<file path="src/rtl/cache_refill_ctrl_pkg.sv">
// Shared constants and types for the cache line refill controller.
// Line geometry, bus widths and the refill FSM state encoding.
package cache_pkg;

  parameter int unsigned ADDR_W     = 22;
  parameter int unsigned DATA_W     = 8;
  parameter int unsigned OFF_W      = 2;
  parameter int unsigned LINE_BYTES = 1 << OFF_W;
  // Read-latency counter width; covers MEM_LAT up to 15.
  parameter int unsigned LAT_W      = 4;

  typedef enum logic [1:0] {
    StIdle = 2'd0,
    StRd   = 2'd1,
    StWr   = 2'd2,
    StDone = 2'd3
  } refill_state_e;

endpackage

</file>
<file path="src/rtl/cache_refill_ctrl_if.sv">
// CPU request, memory read and cache fill signals of the refill controller.
// master = CPU/memory/cache environment, slave = the controller itself.
interface cache_refill_ctrl_if #(
  parameter int unsigned ADDR_W = cache_pkg::ADDR_W,
  parameter int unsigned DATA_W = cache_pkg::DATA_W
);

  logic              req_valid;
  logic [ADDR_W-1:0] req_addr;
  logic              cache_hit;
  logic              req_ready;
  logic              mem_cs_n;
  logic              mem_oe_n;
  logic [ADDR_W-1:0] mem_addr;
  logic [DATA_W-1:0] mem_data;
  logic              fill_we;
  logic [ADDR_W-1:0] fill_addr;
  logic [DATA_W-1:0] fill_data;
  logic              fill_done;
  logic              busy;

  modport master (
    output req_valid, req_addr, cache_hit, mem_data,
    input  req_ready, mem_cs_n, mem_oe_n, mem_addr,
    input  fill_we, fill_addr, fill_data, fill_done, busy
  );

  modport slave (
    input  req_valid, req_addr, cache_hit, mem_data,
    output req_ready, mem_cs_n, mem_oe_n, mem_addr,
    output fill_we, fill_addr, fill_data, fill_done, busy
  );

endinterface

</file>
<file path="src/rtl/cache_refill_ctrl_lat_cnt.sv">
// Memory read-latency counter: loads MEM_LAT, counts down once per read cycle,
// and flags the decrement that empties it (the last cycle of a read window).
module refill_lat_cnt #(
  parameter int unsigned MEM_LAT = 2,
  parameter int unsigned CNT_W   = cache_pkg::LAT_W
) (
  input  logic clk_i,
  input  logic rst_ni,
  input  logic load_i,
  input  logic dec_i,
  output logic zero_o
);

  logic [CNT_W-1:0] cnt_q, cnt_d;

  always_comb begin
    cnt_d = cnt_q;
    if (load_i) begin
      cnt_d = CNT_W'(MEM_LAT);
    end else if (dec_i && (cnt_q != '0)) begin
      cnt_d = cnt_q - 1'b1;
    end
  end

  assign zero_o = dec_i && (cnt_q == CNT_W'(1));

  always_ff @(posedge clk_i or negedge rst_ni) begin
    if (!rst_ni) begin
      cnt_q <= '0;
    end else begin
      cnt_q <= cnt_d;
    end
  end

endmodule

</file>
<file path="src/rtl/cache_refill_ctrl.sv">
// Cache line refill controller: on a miss, reads the line byte by byte from memory and writes it
// into the cache. Define REFILL_CRITICAL_FIRST_EN to start the fill at the requested byte.
module cache_refill_ctrl #(
  parameter int unsigned ADDR_W  = cache_pkg::ADDR_W,
  parameter int unsigned DATA_W  = cache_pkg::DATA_W,
  parameter int unsigned OFF_W   = cache_pkg::OFF_W,
  parameter int unsigned MEM_LAT = 2
) (
  input logic                clk,
  input logic                rst_n,
  cache_refill_ctrl_if.slave bus
);

  import cache_pkg::*;

  localparam int unsigned TagW = ADDR_W - OFF_W;
  localparam int unsigned CntW = OFF_W + 1;
  localparam logic [CntW-1:0] LineCnt = CntW'(LINE_BYTES);

  refill_state_e     state_q, state_d;
  logic [TagW-1:0]   tag_q, tag_d;
  logic [OFF_W-1:0]  off_q, off_d;
  logic [CntW-1:0]   left_q, left_d;
  logic [DATA_W-1:0] data_q, data_d;
  logic [OFF_W-1:0]  start_off;
  logic [ADDR_W-1:0] cur_addr;
  logic              lat_load;
  logic              lat_dec;
  logic              lat_zero;

`ifdef REFILL_CRITICAL_FIRST_EN
  assign start_off = bus.req_addr[OFF_W-1:0];
`else
  assign start_off = '0;
`endif

  // Offset wraps within OFF_W bits, so the tag/index part never changes mid-line.
  assign cur_addr = {tag_q, off_q};

  refill_lat_cnt #(
    .MEM_LAT(MEM_LAT),
    .CNT_W  (LAT_W)
  ) u_lat_cnt (
    .clk_i (clk),
    .rst_ni(rst_n),
    .load_i(lat_load),
    .dec_i (lat_dec),
    .zero_o(lat_zero)
  );

  always_comb begin
    state_d  = state_q;
    tag_d    = tag_q;
    off_d    = off_q;
    left_d   = left_q;
    data_d   = data_q;
    lat_load = 1'b0;
    lat_dec  = 1'b0;
    unique case (state_q)
      StIdle: begin
        if (bus.req_valid && !bus.cache_hit) begin
          tag_d    = bus.req_addr[ADDR_W-1:OFF_W];
          off_d    = start_off;
          left_d   = LineCnt;
          lat_load = 1'b1;
          state_d  = StRd;
        end
      end
      StRd: begin
        lat_dec = 1'b1;
        if (lat_zero) begin
          data_d  = bus.mem_data;
          state_d = StWr;
        end
      end
      StWr: begin
        off_d  = off_q + 1'b1;
        left_d = left_q - 1'b1;
        if (left_q != CntW'(1)) begin
          lat_load = 1'b1;
          state_d  = StRd;
        end else begin
          state_d = StDone;
        end
      end
      StDone: begin
        state_d = StIdle;
      end
      default: begin
        state_d = StIdle;
      end
    endcase
  end

  always_comb begin
    bus.req_ready = (state_q == StIdle);
    bus.busy      = (state_q != StIdle);
    bus.mem_cs_n  = 1'b1;
    bus.mem_oe_n  = 1'b1;
    bus.mem_addr  = '0;
    bus.fill_we   = 1'b0;
    bus.fill_addr = '0;
    bus.fill_data = '0;
    bus.fill_done = (state_q == StDone);
    if (state_q == StRd) begin
      bus.mem_cs_n = 1'b0;
      bus.mem_oe_n = 1'b0;
      bus.mem_addr = cur_addr;
    end
    if (state_q == StWr) begin
      bus.fill_we   = 1'b1;
      bus.fill_addr = cur_addr;
      bus.fill_data = data_q;
    end
  end

  always_ff @(posedge clk or negedge rst_n) begin
    if (!rst_n) begin
      state_q <= StIdle;
      tag_q   <= '0;
      off_q   <= '0;
      left_q  <= '0;
      data_q  <= '0;
    end else begin
      state_q <= state_d;
      tag_q   <= tag_d;
      off_q   <= off_d;
      left_q  <= left_d;
      data_q  <= data_d;
    end
  end

endmodule
</file>
<file path="src/flat_wrapper.sv">
// flat-port wrapper written by rule: the top's interface ports become plain ports
module cache_refill_ctrl_flat import cache_pkg::*;
#(
  parameter int unsigned ADDR_W  = cache_pkg::ADDR_W,
  parameter int unsigned DATA_W  = cache_pkg::DATA_W,
  parameter int unsigned OFF_W   = cache_pkg::OFF_W,
  parameter int unsigned MEM_LAT = 2
)
  (clk, rst_n, bus_req_valid, bus_req_addr, bus_cache_hit, bus_mem_data, bus_req_ready, bus_mem_cs_n, bus_mem_oe_n, bus_mem_addr, bus_fill_we, bus_fill_addr, bus_fill_data, bus_fill_done, bus_busy);
  cache_refill_ctrl_if #(.ADDR_W(ADDR_W), .DATA_W(DATA_W)) bus_i ();
  input logic clk;
  input logic rst_n;
  input wire logic [$bits(bus_i.req_valid)-1:0] bus_req_valid;
  input wire logic [$bits(bus_i.req_addr)-1:0] bus_req_addr;
  input wire logic [$bits(bus_i.cache_hit)-1:0] bus_cache_hit;
  input wire logic [$bits(bus_i.mem_data)-1:0] bus_mem_data;
  output wire logic [$bits(bus_i.req_ready)-1:0] bus_req_ready;
  output wire logic [$bits(bus_i.mem_cs_n)-1:0] bus_mem_cs_n;
  output wire logic [$bits(bus_i.mem_oe_n)-1:0] bus_mem_oe_n;
  output wire logic [$bits(bus_i.mem_addr)-1:0] bus_mem_addr;
  output wire logic [$bits(bus_i.fill_we)-1:0] bus_fill_we;
  output wire logic [$bits(bus_i.fill_addr)-1:0] bus_fill_addr;
  output wire logic [$bits(bus_i.fill_data)-1:0] bus_fill_data;
  output wire logic [$bits(bus_i.fill_done)-1:0] bus_fill_done;
  output wire logic [$bits(bus_i.busy)-1:0] bus_busy;
  assign bus_i.req_valid = bus_req_valid;
  assign bus_i.req_addr = bus_req_addr;
  assign bus_i.cache_hit = bus_cache_hit;
  assign bus_i.mem_data = bus_mem_data;
  assign bus_req_ready = bus_i.req_ready;
  assign bus_mem_cs_n = bus_i.mem_cs_n;
  assign bus_mem_oe_n = bus_i.mem_oe_n;
  assign bus_mem_addr = bus_i.mem_addr;
  assign bus_fill_we = bus_i.fill_we;
  assign bus_fill_addr = bus_i.fill_addr;
  assign bus_fill_data = bus_i.fill_data;
  assign bus_fill_done = bus_i.fill_done;
  assign bus_busy = bus_i.busy;
  cache_refill_ctrl #(.ADDR_W(ADDR_W), .DATA_W(DATA_W), .OFF_W(OFF_W), .MEM_LAT(MEM_LAT)) u_core (.clk(clk), .rst_n(rst_n), .bus(bus_i));
endmodule
</file>
<file path="config.mk">
export PLATFORM = ihp-sg13g2
export DESIGN_NAME = cache_refill_ctrl_flat
export DESIGN_NICKNAME = d
export VERILOG_FILES = /design/src/rtl/cache_refill_ctrl_pkg.sv /design/src/rtl/cache_refill_ctrl_if.sv /design/src/rtl/cache_refill_ctrl_lat_cnt.sv /design/src/rtl/cache_refill_ctrl.sv /design/src/flat_wrapper.sv
export SDC_FILE = /design/constraint.sdc
export NUM_CORES = 1
export LEC_CHECK = 0
export BUFFER_PORTS_ARGS = -buffer_cell sg13g2_buf_2
export CELL_PAD_IN_SITES_DETAIL_PLACEMENT = 0
export CELL_PAD_IN_SITES_GLOBAL_PLACEMENT = 1
export CORE_AREA = 20 20 113 116
export DETAILED_ROUTE_END_ITERATION = 12
export DIE_AREA = 0 0 133 136
export PLACE_DENSITY_LB_ADDON = 0.1
export SLEW_MARGIN = 20
export SYNTH_ARGS = -nofsm -noshare
export SYNTH_HDL_FRONTEND = slang
export SYNTH_SLANG_ARGS = --single-unit
</file>
<file path="constraint.sdc">
create_clock -name clk -period 1.2 [get_ports clk]
set_input_delay 0.06 -clock clk [delete_from_list [all_inputs] [get_ports clk]]
set_output_delay 0.06 -clock clk [all_outputs]
set_load 0.01 [all_outputs]
</file>
## Yosys cells after proc, flatten, opt, wreduce, memory -nomap -nowiden

Cells that the tools add are included.

- Bits in registers: 39
- Word-level logic and storage cells: 48

- Multiplexer cells: 19
- Reductions and logical operators: 13
- $add $sub $neg: 3
- Equal/unequal tests: 7

Operator list:

| cell | count |
|---|---|
| 2-to-1 mux 22 bit | 2 |
| 2-to-1 mux 2 bit | 4 |
| 2-to-1 mux 4 bit | 2 |
| 2-to-1 mux 8 bit | 1 |
| one-hot mux 2 bit (4 select lines) | 1 |
| AND reduction 2 bit | 4 |
| one-hot mux 3 bit (2 select lines) | 1 |
| nonzero test 2 bit | 3 |
| 2-to-1 mux 1 bit | 5 |
| == test 2 bit, second input constant | 2 |
| == test 4 x 1 -> 1 bit, second input constant | 1 |
| != test 2 x 1 -> 1 bit, second input constant | 2 |
| one-hot mux 2 bit (2 select lines) | 1 |
| nonzero test 4 bit | 1 |
| subtractor 4 x 1 -> 4 bit, second input constant | 1 |
| logical AND 1 bit | 3 |
| 2-to-1 mux 3 bit | 1 |
| != test 3 x 1 -> 1 bit, second input constant | 1 |
| subtractor 3 x 1 -> 3 bit, second input constant | 1 |
| adder 2 x 1 -> 2 bit, second input constant | 1 |
| == test 2 x 1 -> 1 bit, second input constant | 1 |
| zero test 2 bit | 1 |
| one-hot mux 1 bit (2 select lines) | 1 |
| zero test 1 bit | 1 |

## Longest topological paths before layout

Gate-level depths: netlist of the first run.

- Depth after elaboration: 5
- Mapped depth: 6
- Gate-level depth less buffers: 6

## Modules after synthesis

A second synthesis of the first run with hierarchy kept.

- Cell total of the unflattened synthesis: 177
- Area total of the unflattened synthesis: 3,427.4 um2

By module, submodules not included:

| module | cells an instance | area each (um2) | instances |
|---|---|---|---|
| cache_refill_ctrl | 156 | 3,068.2 | 1 |
| refill_lat_cnt | 21 | 359.3 | 1 |

## Worst setup path after synthesis of the first run

OpenSTA, ideal clock, no wires.

- Path kind: reg-to-reg
- Start: register u_core.state_q[1]
- End: register u_core.tag_q[0]
- Arrival time: 0.756 ns
- Cell stages (with the launch flop): 6
- Buffers on the path: 1
- Library setup time: 0.122 ns
- Clock period less this slack: 0.878 ns
- Slack: 0.322 ns
- Required time: 1.078 ns
- Cell sequence: dfrbpq_1 > or2_1 > inv_2 > nand2_2 > buf_4 > mux2_1

- Cells in the longest elaborated chain, start to end: 2

Ends and longest elaborated chain:

| element | RTL line | text |
|---|---|---|
| start, declared | cache_refill_ctrl.sv:20 | `refill_state_e state_q, state_d;` |
| start signal, assigned | cache_refill_ctrl.sv:119 | `state_q <= StIdle;` |
| start signal, assigned | cache_refill_ctrl.sv:125 | `state_q <= state_d;` |
| zero test 2 bit | n/a |  |
| named net bus_req_ready | flat_wrapper.sv:17 | `output wire logic [$bits(bus_i.req_ready)-1:0] bus_req_ready;` |
| AND reduction 2 bit (no source line) | n/a |  |
| end signal, assigned | cache_refill_ctrl.sv:126 | `tag_q <= tag_d;` |
| end, declared | cache_refill_ctrl.sv:21 | `logic [TagW-1:0] tag_q, tag_d;` |

The timed path passes the listed nets, and every way through them passes these cells.
A chain may end at the register's enable or synchronous reset.

## Worst setup path after layout of the first run

- Start: register u_core.state_q[0]
- End: output bus_mem_addr[16]

- Cells in the longest elaborated chain, start to end: 2

Ends and longest elaborated chain:

| element | RTL line | text |
|---|---|---|
| == test 2 x 1 -> 1 bit | cache_refill_ctrl.sv:105 | `if (state_q == StRd) begin` |
| 2-to-1 mux 22 bit | cache_refill_ctrl.sv:105 |  |
| end, declared | flat_wrapper.sv:20 | `output wire logic [$bits(bus_i.mem_addr)-1:0] bus_mem_addr;` |

No other way between the ends.

==> results.toml, run 1 <==
[power_and_ir_drop]
power_density_mw_per_mm2 = 1120
max-vdd-ir-drop_mv = 9.49
p_leak_nw = 270

[clock_network]
cts_buffers = 9
cts.sinks = 39
clk_latency_ns = 0.23
ctsRootBufferMaster = "buf_4"
cts_tree = "done"
clk_path_buf_depth = 2
h-tree-depth = 3
cts_setup_buffers = 0
clk_pin_slew_ns = 0.04

[routing]
drt_iter0_drc = 55
dr_wl_metal4_um = 2
ant_nets = 0
wl_metal2_um = 3880
dr.pass1.iters = 4
wl_um = 7430
wire_per_inst_um = 25.8
vias_per_cell = 5.17
dr_wl_metal3_um = 3550
drc = 0
vias = 1490

[critical_path]
worst_ep_arrival_time_ns = 1.02
start_kind = "flip-flop"
crit_type = "flip-flop to primary output"
regToRegSetupSlack_ns = 0.20
path_max_fanout = 8
crit_required_ns = 1.14
end_kind = "primary output"

[yosys]
synth_area_per_cell_um2 = 19.5
synth.distinct_cells = 28
ys_ff_latch = 39
syn_inst = 177
synthTopCellsByArea = "dfrbpq_1 (55%), mux2_1 (15%), and2_1 (14%)"
ys_seq_area_share_pct = 55.2
synth_largest_area_cell = "dfrbpq_1"
syn_area_mm2 = 0.00346
ys_warn_count = 1
synth_top_area_share_pct = 55.2
synth_nets = 211

[final_layout]
multiInputGateArea_mm2 = 0.00141
layout-drive-gt1-share_pct = 41.7
area_growth_pct = 30.5
fin_cells = 288
fin_nets = 323
final_cell_mix = "buf_2 (95), and2_1 (52), dfrbpq_1 (37)"
final_common_cell = "buf_2"
nFillCells = 488
register_area_mm2 = 0.00191
n_antenna_cell = 0

[timing]
timing.final.max_slew_violations = 0
slew_headroom_pct = 88.5
clock.fmax_mhz = 924
finalHoldViolCount = 0
worst_pin_slew_ns = 0.288
drv_fanout = 0
fin_crit_ns = 1.08
clock_skew_ns = 0.00518
rsz0062_at_grt = "no"
setup_ws_ns = 0.118
finalCritPeriodShare_pct = 90.2
finalSetupViolCount = 0
finalSetupTns_ns = 0

[floorplanning]
ioPinCount = 92
nWellTaps = 0
dieArea_mm2 = 0.0181
initial_core_util_pct = 41.2
fp-row-count = 24
fp.dieH_um = 136
die_w_um = 133
coreArea_mm2 = 0.00840

[run_status]
status = "finished, final reports clean"

[placement]
gp_congestion = 0.541
dpl.cell_count = 277
portBuffers = 89
hpwlAfterDp_um = 6020
place_ws_ns = 0.144

[global_routing]
grt_max_degree = 9
grt.total_usage_pct = 5.84
grt_pass1_vias = 1650
grt_pass1_wl_um = 11100
grt_overflow = 0
antenna_found_initial = 0

[run]
maxCapViolations = 0

[min_path]
hold_class = "input port to flip-flop"
worst paths after layout:
check,startpoint,endpoint,cells past startpoint
max in group asynchronous,rst_n,u_core.tag_q[2],2
max,u_core.state_q[0],bus_mem_addr[16],6
min in group asynchronous,rst_n,u_core.u_lat_cnt.cnt_q[3],1
max reg2reg,u_core.state_q[1],u_core.tag_q[11],5
min reg2reg,u_core.u_lat_cnt.cnt_q[3],u_core.u_lat_cnt.cnt_q[3],1
min,bus_mem_data[2],u_core.data_q[2],2
stage by stage:
| step | util [%] | total power [mW] | hold WS (ns) | area [um2] |
|---|---|---|---|---|
| CTS | 53.4 | 5.09 | 0.0128 | 4490 |
| floorplan | - | 3.83 | 0.157 | 3460 |
| finish | 53.7 | 5.04 | 0.0241 | 4510 |
| global route | 53.7 | 5.36 | 0.00192 | 4510 |
| detailed placement | 51.7 | 4.52 | 0.253 | 4340 |
| global placement | 51.7 | 4.50 | 0.252 | 4340 |
power breakdown:
part	switching, mW	internal [mW]
registers	0.279	2.59
logic	0.702	0.913
clock network	0.277	0.277
total	1.26	3.78
final cells by class:
type,count,share of cell area [%]
inverter,6,0.965
clock buffer,9,2.89
multi-input combinational,122,31.2
timing repair buffer,111,22.4
sequential,39,42.4
clock inverter,1,0.121
what timing repair did:
| item | CTS | global route |
|---|---|---|
| endpoints found under the hold margin | 0 | 1 |
| hold buffers | 0 | 1 |
| endpoints found under the setup margin | 22 | 32 |
| gates resized for setup | 3 | 4 |
cells in the mapped netlist:
master	instances
nor2_2	1
a21oi_2	1
and3_1	1
inv_4	1
inv_2	3
buf_2	3
o21ai_1	8
nand2_1	9
and2_1	52
nor4_2	1
xor2_1	1
a22oi_1	1
mux2_2	2
nor2_1	3
nor2b_2	1
buf_4	3
a221oi_1	1
nand2_2	1
or2_1	1
dfrbpq_1	39
nor3_1	4
buf_1	4
nor2b_1	3
inv_1	2
a21o_1	1
mux2_1	28
nand3_1	1
a21oi_1	1
sequential cells by signal (all words and copies together) (netlist names):
signal and flops:
u_core.tag_q 20, u_core.data_q 8, u_core.u_lat_cnt.cnt_q 4, u_core.left_q 3, u_core.off_q 2, u_core.state_q 2
cell families (layout without fill, tap and decap cells):
kind of cell	after synthesis	in the layout	share of synthesized area, %
xor gates and xnor gates	1	1	0.420
muxes	30	30	15.8
buffers and inverters	16	127	4.14
and+or+nand+nor	78	78	20.5
AOI/OAI and AO/OA	13	13	3.88
DFF	39	39	55.2
worst max-delay path: stages (launching register included):
cell,delay (ns)
dfrbpq_2,0.22
inv_4,0.03
nor2_2,0.08
buf_4,0.14
buf_2,0.13
and2_1,0.11
buf_2,0.08
layer usage:
metal	global-route usage, %	part of all wire [%]
Metal3	9.76	48
Metal5	0	0
Metal2	14.2	52
Metal4	0	0.027
No activity file was read; power rests on OpenSTA's default activity.
==> run 2, diff against run 1 <==
--- a/config.mk
+++ b/config.mk
@@ -9,9 +9,10 @@
 export CELL_PAD_IN_SITES_DETAIL_PLACEMENT = 0
 export CELL_PAD_IN_SITES_GLOBAL_PLACEMENT = 1
 export CORE_AREA = 20 20 113 116
+export CTS_CLUSTER_DIAMETER = 60
 export DETAILED_ROUTE_END_ITERATION = 12
 export DIE_AREA = 0 0 133 136
-export PLACE_DENSITY_LB_ADDON = 0.1
+export PLACE_DENSITY_LB_ADDON = 0.2
 export SLEW_MARGIN = 20
 export SYNTH_ARGS = -nofsm -noshare
 export SYNTH_HDL_FRONTEND = slang
==> run 2 against run 1 <==
Effect of this change:
- combinational power barely moved
- sequential share of layout area barely moved
- first-iteration DRC count fell by 31%
- clock-buffer cell count did not move
- final cell count fell by 0.35%
- critical path depth did not move
- global-route usage barely moved
- hold slack improved by 0.0042 ns
- clock skew fell by 0.0015 ns
- total power rose by 0.52%
- maximum frequency fell by 0.79%
- register-to-register slack improved by 0.02 ns
- critical endpoint is now bus_mem_addr[18]
==> results.toml, run 2 (synthesis gave the netlist of run 1 again) <==
[final_layout]
layout-drive-gt1-share_pct = 42.2
n_antenna_cell = 0
final_cell_mix = "buf_2 (95), and2_1 (52), dfrbpq_1 (37)"
fin_nets = 322
fin_cells = 287
reg.largest.list = "u_core.tag_q x20, u_core.data_q x8, u_core.u_lat_cnt.cnt_q x4"
final_common_cell = "buf_2"
largest_reg_flops = 20
max_flop_register = "u_core.tag_q"
area_growth_pct = 30.6

[min_path]
hold_class = "input port to flip-flop"

[global_routing]
antenna_found_initial = 0
grt_pass1_wl_um = 11200
grt_pass1_vias = 1627
grt.total_usage_pct = 5.85
grt_overflow = 0
grt_max_degree = 9

[timing]
clock.fmax_mhz = 917
drv_fanout = 0
worst_pin_slew_ns = 0.303
finalSetupViolCount = 0
finalHoldViolCount = 0
fin_crit_ns = 1.09
timing.final.max_slew_violations = 0
finalSetupTns_ns = 0
slew_headroom_pct = 87.9
setup_ws_ns = 0.109
rsz0062_at_grt = "no"
finalCritPeriodShare_pct = 90.9
clock_skew_ns = 0.00372

[routing]
dr_wl_metal4_um = 28
ant_nets = 0
drc = 0
wl_metal2_um = 4030
wire_per_inst_um = 25.8
dr_wl_metal3_um = 3340
vias = 1507
drt_iter0_drc = 38
dr.pass1.iters = 4
vias_per_cell = 5.25
wl_um = 7400

[critical_path]
end_kind = "primary output"
worst_ep_arrival_time_ns = 1.03
start_kind = "flip-flop"
path_max_fanout = 8
crit_type = "flip-flop to primary output"
crit_required_ns = 1.14

[clock_network]
clk_pin_slew_ns = 0.04
cts_tree = "done"
clk_latency_ns = 0.22
h-tree-depth = 3
cts.sinks = 39
clk_path_buf_depth = 2
cts_setup_buffers = 0
cts_buffers = 9
ctsRootBufferMaster = "buf_4"

[placement]
dpl.cell_count = 277
portBuffers = 89
gp_congestion = 0.542
hpwlAfterDp_um = 6080
place_ws_ns = 0.212

[floorplanning]
coreArea_mm2 = 0.00840
initial_core_util_pct = 41.2
dieArea_mm2 = 0.0181
die_w_um = 133
ioPinCount = 92
nWellTaps = 0
fp-row-count = 24
fp.dieH_um = 136

[run_status]
status = "finished, final reports clean"

[power_and_ir_drop]
power_density_mw_per_mm2 = 1120
p_leak_nw = 271
finalPower_mw = 5.07
max-vdd-ir-drop_mv = 10.3

[run]
maxCapViolations = 0
==> run 2: repair_timing <==
item                                    4_1_cts  5_1_grt
endpoints found under the setup margin       29       39
gates resized for setup                       3        5
hold buffers                                  0        0
hold endpoints to repair                      0        0
==> run 2: final cells by class <==
| cell class | count | area [um2] |
|---|---|---|
| clock buffers | 9 | 131 |
| multi-input cells | 122 | 1410 |
| repair buffers | 110 | 1020 |
| inverters | 6 | 43.5 |
| clock inverters | 1 | 5.44 |
| flip-flops and latches | 39 | 1910 |
| fillers | 481 | 3890 |
==> run 2: worst paths after layout <==
| kind | startpoint | to | slack, ns | depth (start not counted) |
|---|---|---|---|---|
| setup / recovery | u_core.state_q[0] | bus_mem_addr[18] | 0.11 | 6 |
| hold / removal | bus_req_addr[12] | u_core.tag_q[10] | 0.03 | 2 |
| setup reg to reg | u_core.u_lat_cnt.cnt_q[0] | u_core.data_q[2] | 0.22 | 5 |
| hold reg to reg | u_core.u_lat_cnt.cnt_q[3] | u_core.u_lat_cnt.cnt_q[3] | 0.31 | 1 |
| max in group asynchronous | rst_n | u_core.tag_q[19] | 0.83 | 2 |
| min in group asynchronous | rst_n | u_core.u_lat_cnt.cnt_q[3] | 0.07 | 1 |
==> run 2: metrics by stage <==
step                      hold slack, ns  instance area [um2]  utilization (%)
after floorplan                    0.157                 3460                -
after global placement             0.252                 4360             51.9
after detailed placement           0.253                 4360             51.9
after CTS                         0.0163                 4510             53.6
after global routing              0.0100                 4520             53.8
final                             0.0284                 4520             53.8
==> run 2: routing by layer <==
metal,track usage (%),vias to the layer above,part of all wire [%]
Metal1,-,839,-
Metal2,14.8,658,54
Metal3,9.33,10,45
Metal4,0,0,0.38
Metal5,0,-,0
==> run 2: critical path, cell delays in order (launching register included) <==
cell and delay, ns:
dfrbpq_2 0.22, inv_4 0.03, nor2_2 0.10, buf_4 0.15, buf_2 0.12, and2_1 0.10
buf_2 0.08
==> run 2: report_power, final <==
part	total (mW)	switching (mW)	internal [mW]
logic	1.64	0.719	0.925
registers	2.87	0.276	2.59
clock network	0.554	0.277	0.277
total	5.07	1.27	3.79
==> run 3, diff against run 2 <==
--- a/config.mk
+++ b/config.mk
@@ -5,13 +5,14 @@
 export SDC_FILE = /design/constraint.sdc
 export NUM_CORES = 1
 export LEC_CHECK = 0
+export ABC_AREA = 1
 export BUFFER_PORTS_ARGS = -buffer_cell sg13g2_buf_2
 export CELL_PAD_IN_SITES_DETAIL_PLACEMENT = 0
 export CELL_PAD_IN_SITES_GLOBAL_PLACEMENT = 1
-export CORE_AREA = 20 20 113 116
+export CORE_AREA = 20 20 117 120
 export CTS_CLUSTER_DIAMETER = 60
 export DETAILED_ROUTE_END_ITERATION = 12
-export DIE_AREA = 0 0 133 136
+export DIE_AREA = 0 0 137 140
 export PLACE_DENSITY_LB_ADDON = 0.2
 export SLEW_MARGIN = 20
 export SYNTH_ARGS = -nofsm -noshare
==> run 3 against run 2 <==
Effect of this change:
- routed wire length is 10% higher
- die area is 6.0% higher
- sequential cell count stayed put
- largest power group unchanged
- maximum frequency is 3.7% higher
- clock skew hardly changed
- clock power is 0.9% higher
- worst setup slack better by 0.039 ns
- combinational power is 27% higher
- global-route usage hardly changed
- clock-buffer cell count stayed put
- final cell count is 32% higher
- sequential power is 4% lower
==> results.toml, run 3 <==
[floorplanning]
fp.dieH_um = 140
dieArea_mm2 = 0.0192
fp-row-count = 25
die_w_um = 137
initial_core_util_pct = 38.8
nWellTaps = 0
coreArea_mm2 = 0.00912
ioPinCount = 92

[routing]
ant_nets = 0
drt_iter0_drc = 68
wl_um = 8180
wire_per_inst_um = 21.6
vias = 1850
drc = 0
vias_per_cell = 4.88
dr.pass1.iters = 4

[clock_network]
clk_path_buf_depth = 2
clk_latency_ns = 0.22
cts.sinks = 39
cts_buffers = 9
ctsRootBufferMaster = "buf_4"
clk_pin_slew_ns = 0.04
cts_tree = "done"
h-tree-depth = 3

[global_routing]
grt_pass1_vias = 1964
grt.total_usage_pct = 5.84
metal3_usage_pct = 9.81
grt_use_metal2_pct = 14.1
antenna_found_initial = 0
grt_pass1_wl_um = 12500
grtUsagemetal4_pct = 0
grt_overflow = 0
grt_max_degree = 9
top_usage_layer = "Metal2"

[yosys]
muxShareOfSynthArea_pct = 0
synth_nets = 286
yosysMostFrequentCell = "nor2_1"
ys_warn_count = 1
dominantRegCellSynth = "dfrbpq_1"
synth_top_area_share_pct = 54.0
synthTopCellsByArea = "dfrbpq_1 (54%), nor2_1 (15%), nand2_1 (6.6%)"
synth_comb_area_leader = "simple AND/OR/NAND/NOR gates"
synth-xor-area-share_pct = 0.410
synth-simple-area-share_pct = 28.7
synth_largest_area_cell = "dfrbpq_1"
netlist_top_cells_count = "nor2_1 (73), dfrbpq_1 (39), inv_1 (35), nand2_1 (32), a21oi_1 (25)"
synth.distinct_cells = 17
ys_ff_latch = 39
synth_area_per_cell_um2 = 14.0
syn_area_mm2 = 0.00354
syn_inst = 252
ys_seq_area_share_pct = 54.0
synth-compound-area-share_pct = 9.08

[final_layout]
max_flop_register = "u_core.tag_q"
largest_reg_flops = 20
area_growth_pct = 36.9
register_area_mm2 = 0.00191
layout-drive-gt1-share_pct = 30.6
nFillCells = 547
final_common_cell = "buf_2"
n_antenna_cell = 0
fin_nets = 414
multiInputGateArea_mm2 = 0.00135
final_cell_mix = "buf_2 (95), nor2_1 (73), dfrbpq_1 (38)"
reg.largest.list = "u_core.tag_q x20, u_core.data_q x8, u_core.u_lat_cnt.cnt_q x4"
post-route-util_pct = 53.1

[critical_path]
worst_ep_arrival_time_ns = 0.99
path_common_cell = "buf_2"
end_kind = "primary output"
start_kind = "flip-flop"
critPathMaxStageDelay_ns = 0.21
cp.buffers_inverters = 5
crit_type = "flip-flop to primary output"
critPathSlowestCell = "dfrbpq_2"
path_max_fanout = 8
cp_top_family = "buffers and inverters"
worstPathCellList = "inv_2 > nor2_2 > inv_1 > buf_2 > buf_2 > nor2_1 > buf_2"
crit_required_ns = 1.14
regToRegSetupSlack_ns = 0.22

[timing]
finalSetupTns_ns = 0
worst_pin_slew_ns = 0.248
fin_crit_ns = 1.05
setup_ws_ns = 0.148
holdWs_ns = 0.0101
timing.final.max_slew_violations = 0
clock.fmax_mhz = 951
drv_fanout = 0
finalCritPeriodShare_pct = 87.6
finalHoldViolCount = 0
clock_skew_ns = 0.00412
finalSetupViolCount = 0
rsz0062_at_grt = "no"
slew_headroom_pct = 90.1

[power_and_ir_drop]
p_leak_nw = 291
finalPower_mw = 5.40
max-vdd-ir-drop_mv = 18.1
power_density_mw_per_mm2 = 1110

[placement]
gp_congestion = 0.550
hpwlAfterDp_um = 6680
place_ws_ns = 0.238
portBuffers = 89

[run_status]
status = "finished, final reports clean"

[run]
maxCapViolations = 0

[min_path]
hold_class = "input port to flip-flop"
[run 3: changes by cell type in the layout (fill, tap and decap cells not counted), sizes merged, moves of 7 or more]
cell and change:
nand2 +24, dlygate4sd3 +10, buf +7, a21oi +23, nand3 +11, mux2 -30
inv +30, and2 -52, nor2 +70
[run 3: final timing paths]
check	depth (start not counted)	start	endpoint
max	7	u_core.state_q[1]	bus_fill_addr[14]
min	3	bus_mem_data[2]	u_core.data_q[2]
max reg2reg	5	u_core.u_lat_cnt.cnt_q[0]	u_core.data_q[6]
min in group asynchronous	1	rst_n	u_core.data_q[0]
max in group asynchronous	2	rst_n	u_core.tag_q[7]
min reg2reg	2	u_core.data_q[7]	u_core.data_q[7]
[run 3: stage by stage]
step / instance area, um2 / std cells
5_1_grt: 4840 / 379
4_1_cts: 4720 / 372
6_report: 4840 / 379
3_3_place_gp: 4530 / 358
3_5_place_dp: 4530 / 358
2_1_floorplan: 3540 / 252
[run 3: what timing repair did]
action | 4_1_cts | 5_1_grt
hold buffers | 3 | 7
endpoints found under the setup margin | 1 | 22
hold endpoints to repair | 3 | 7
cloned | 0 | 0
setup buffers | 1 | 0
gates resized for setup | 0 | 4
[run 3: area by class of cell]
| cell class | instances | share of cell area [%] |
|---|---|---|
| flip-flops and latches | 39 | 39.5 |
| multi-input cells | 167 | 27.9 |
| repair buffers | 127 | 25.6 |
| inverters | 36 | 4.20 |
| clock buffers | 9 | 2.70 |
| clock inverters | 1 | 0.112 |
[run 3: logic make-up after synthesis]
logic type,count (synthesis)
simple gates,131
compound gates,35
flops,39
xor+xnor,1
buf+inv,46
[run 3: per-layer routing]
metal,routed length [um],share of wire [%]
Metal3,3850,47
Metal5,0,0
Metal4,1,0.012
Metal2,4330,53
[run 3: worst reg2reg max path, stage by stage (launching register included)]
cell	delay, ns
dfrbpq_1	0.25
inv_1	0.06
nor4_2	0.17
buf_1	0.22
nand3_1	0.11
nand2_1	0.05
[run 3: power by group]
part	switching, mW	internal (mW)	total [mW]
Combinational	1.16	0.919	2.08
Sequential	0.171	2.58	2.76
Clock	0.282	0.277	0.559
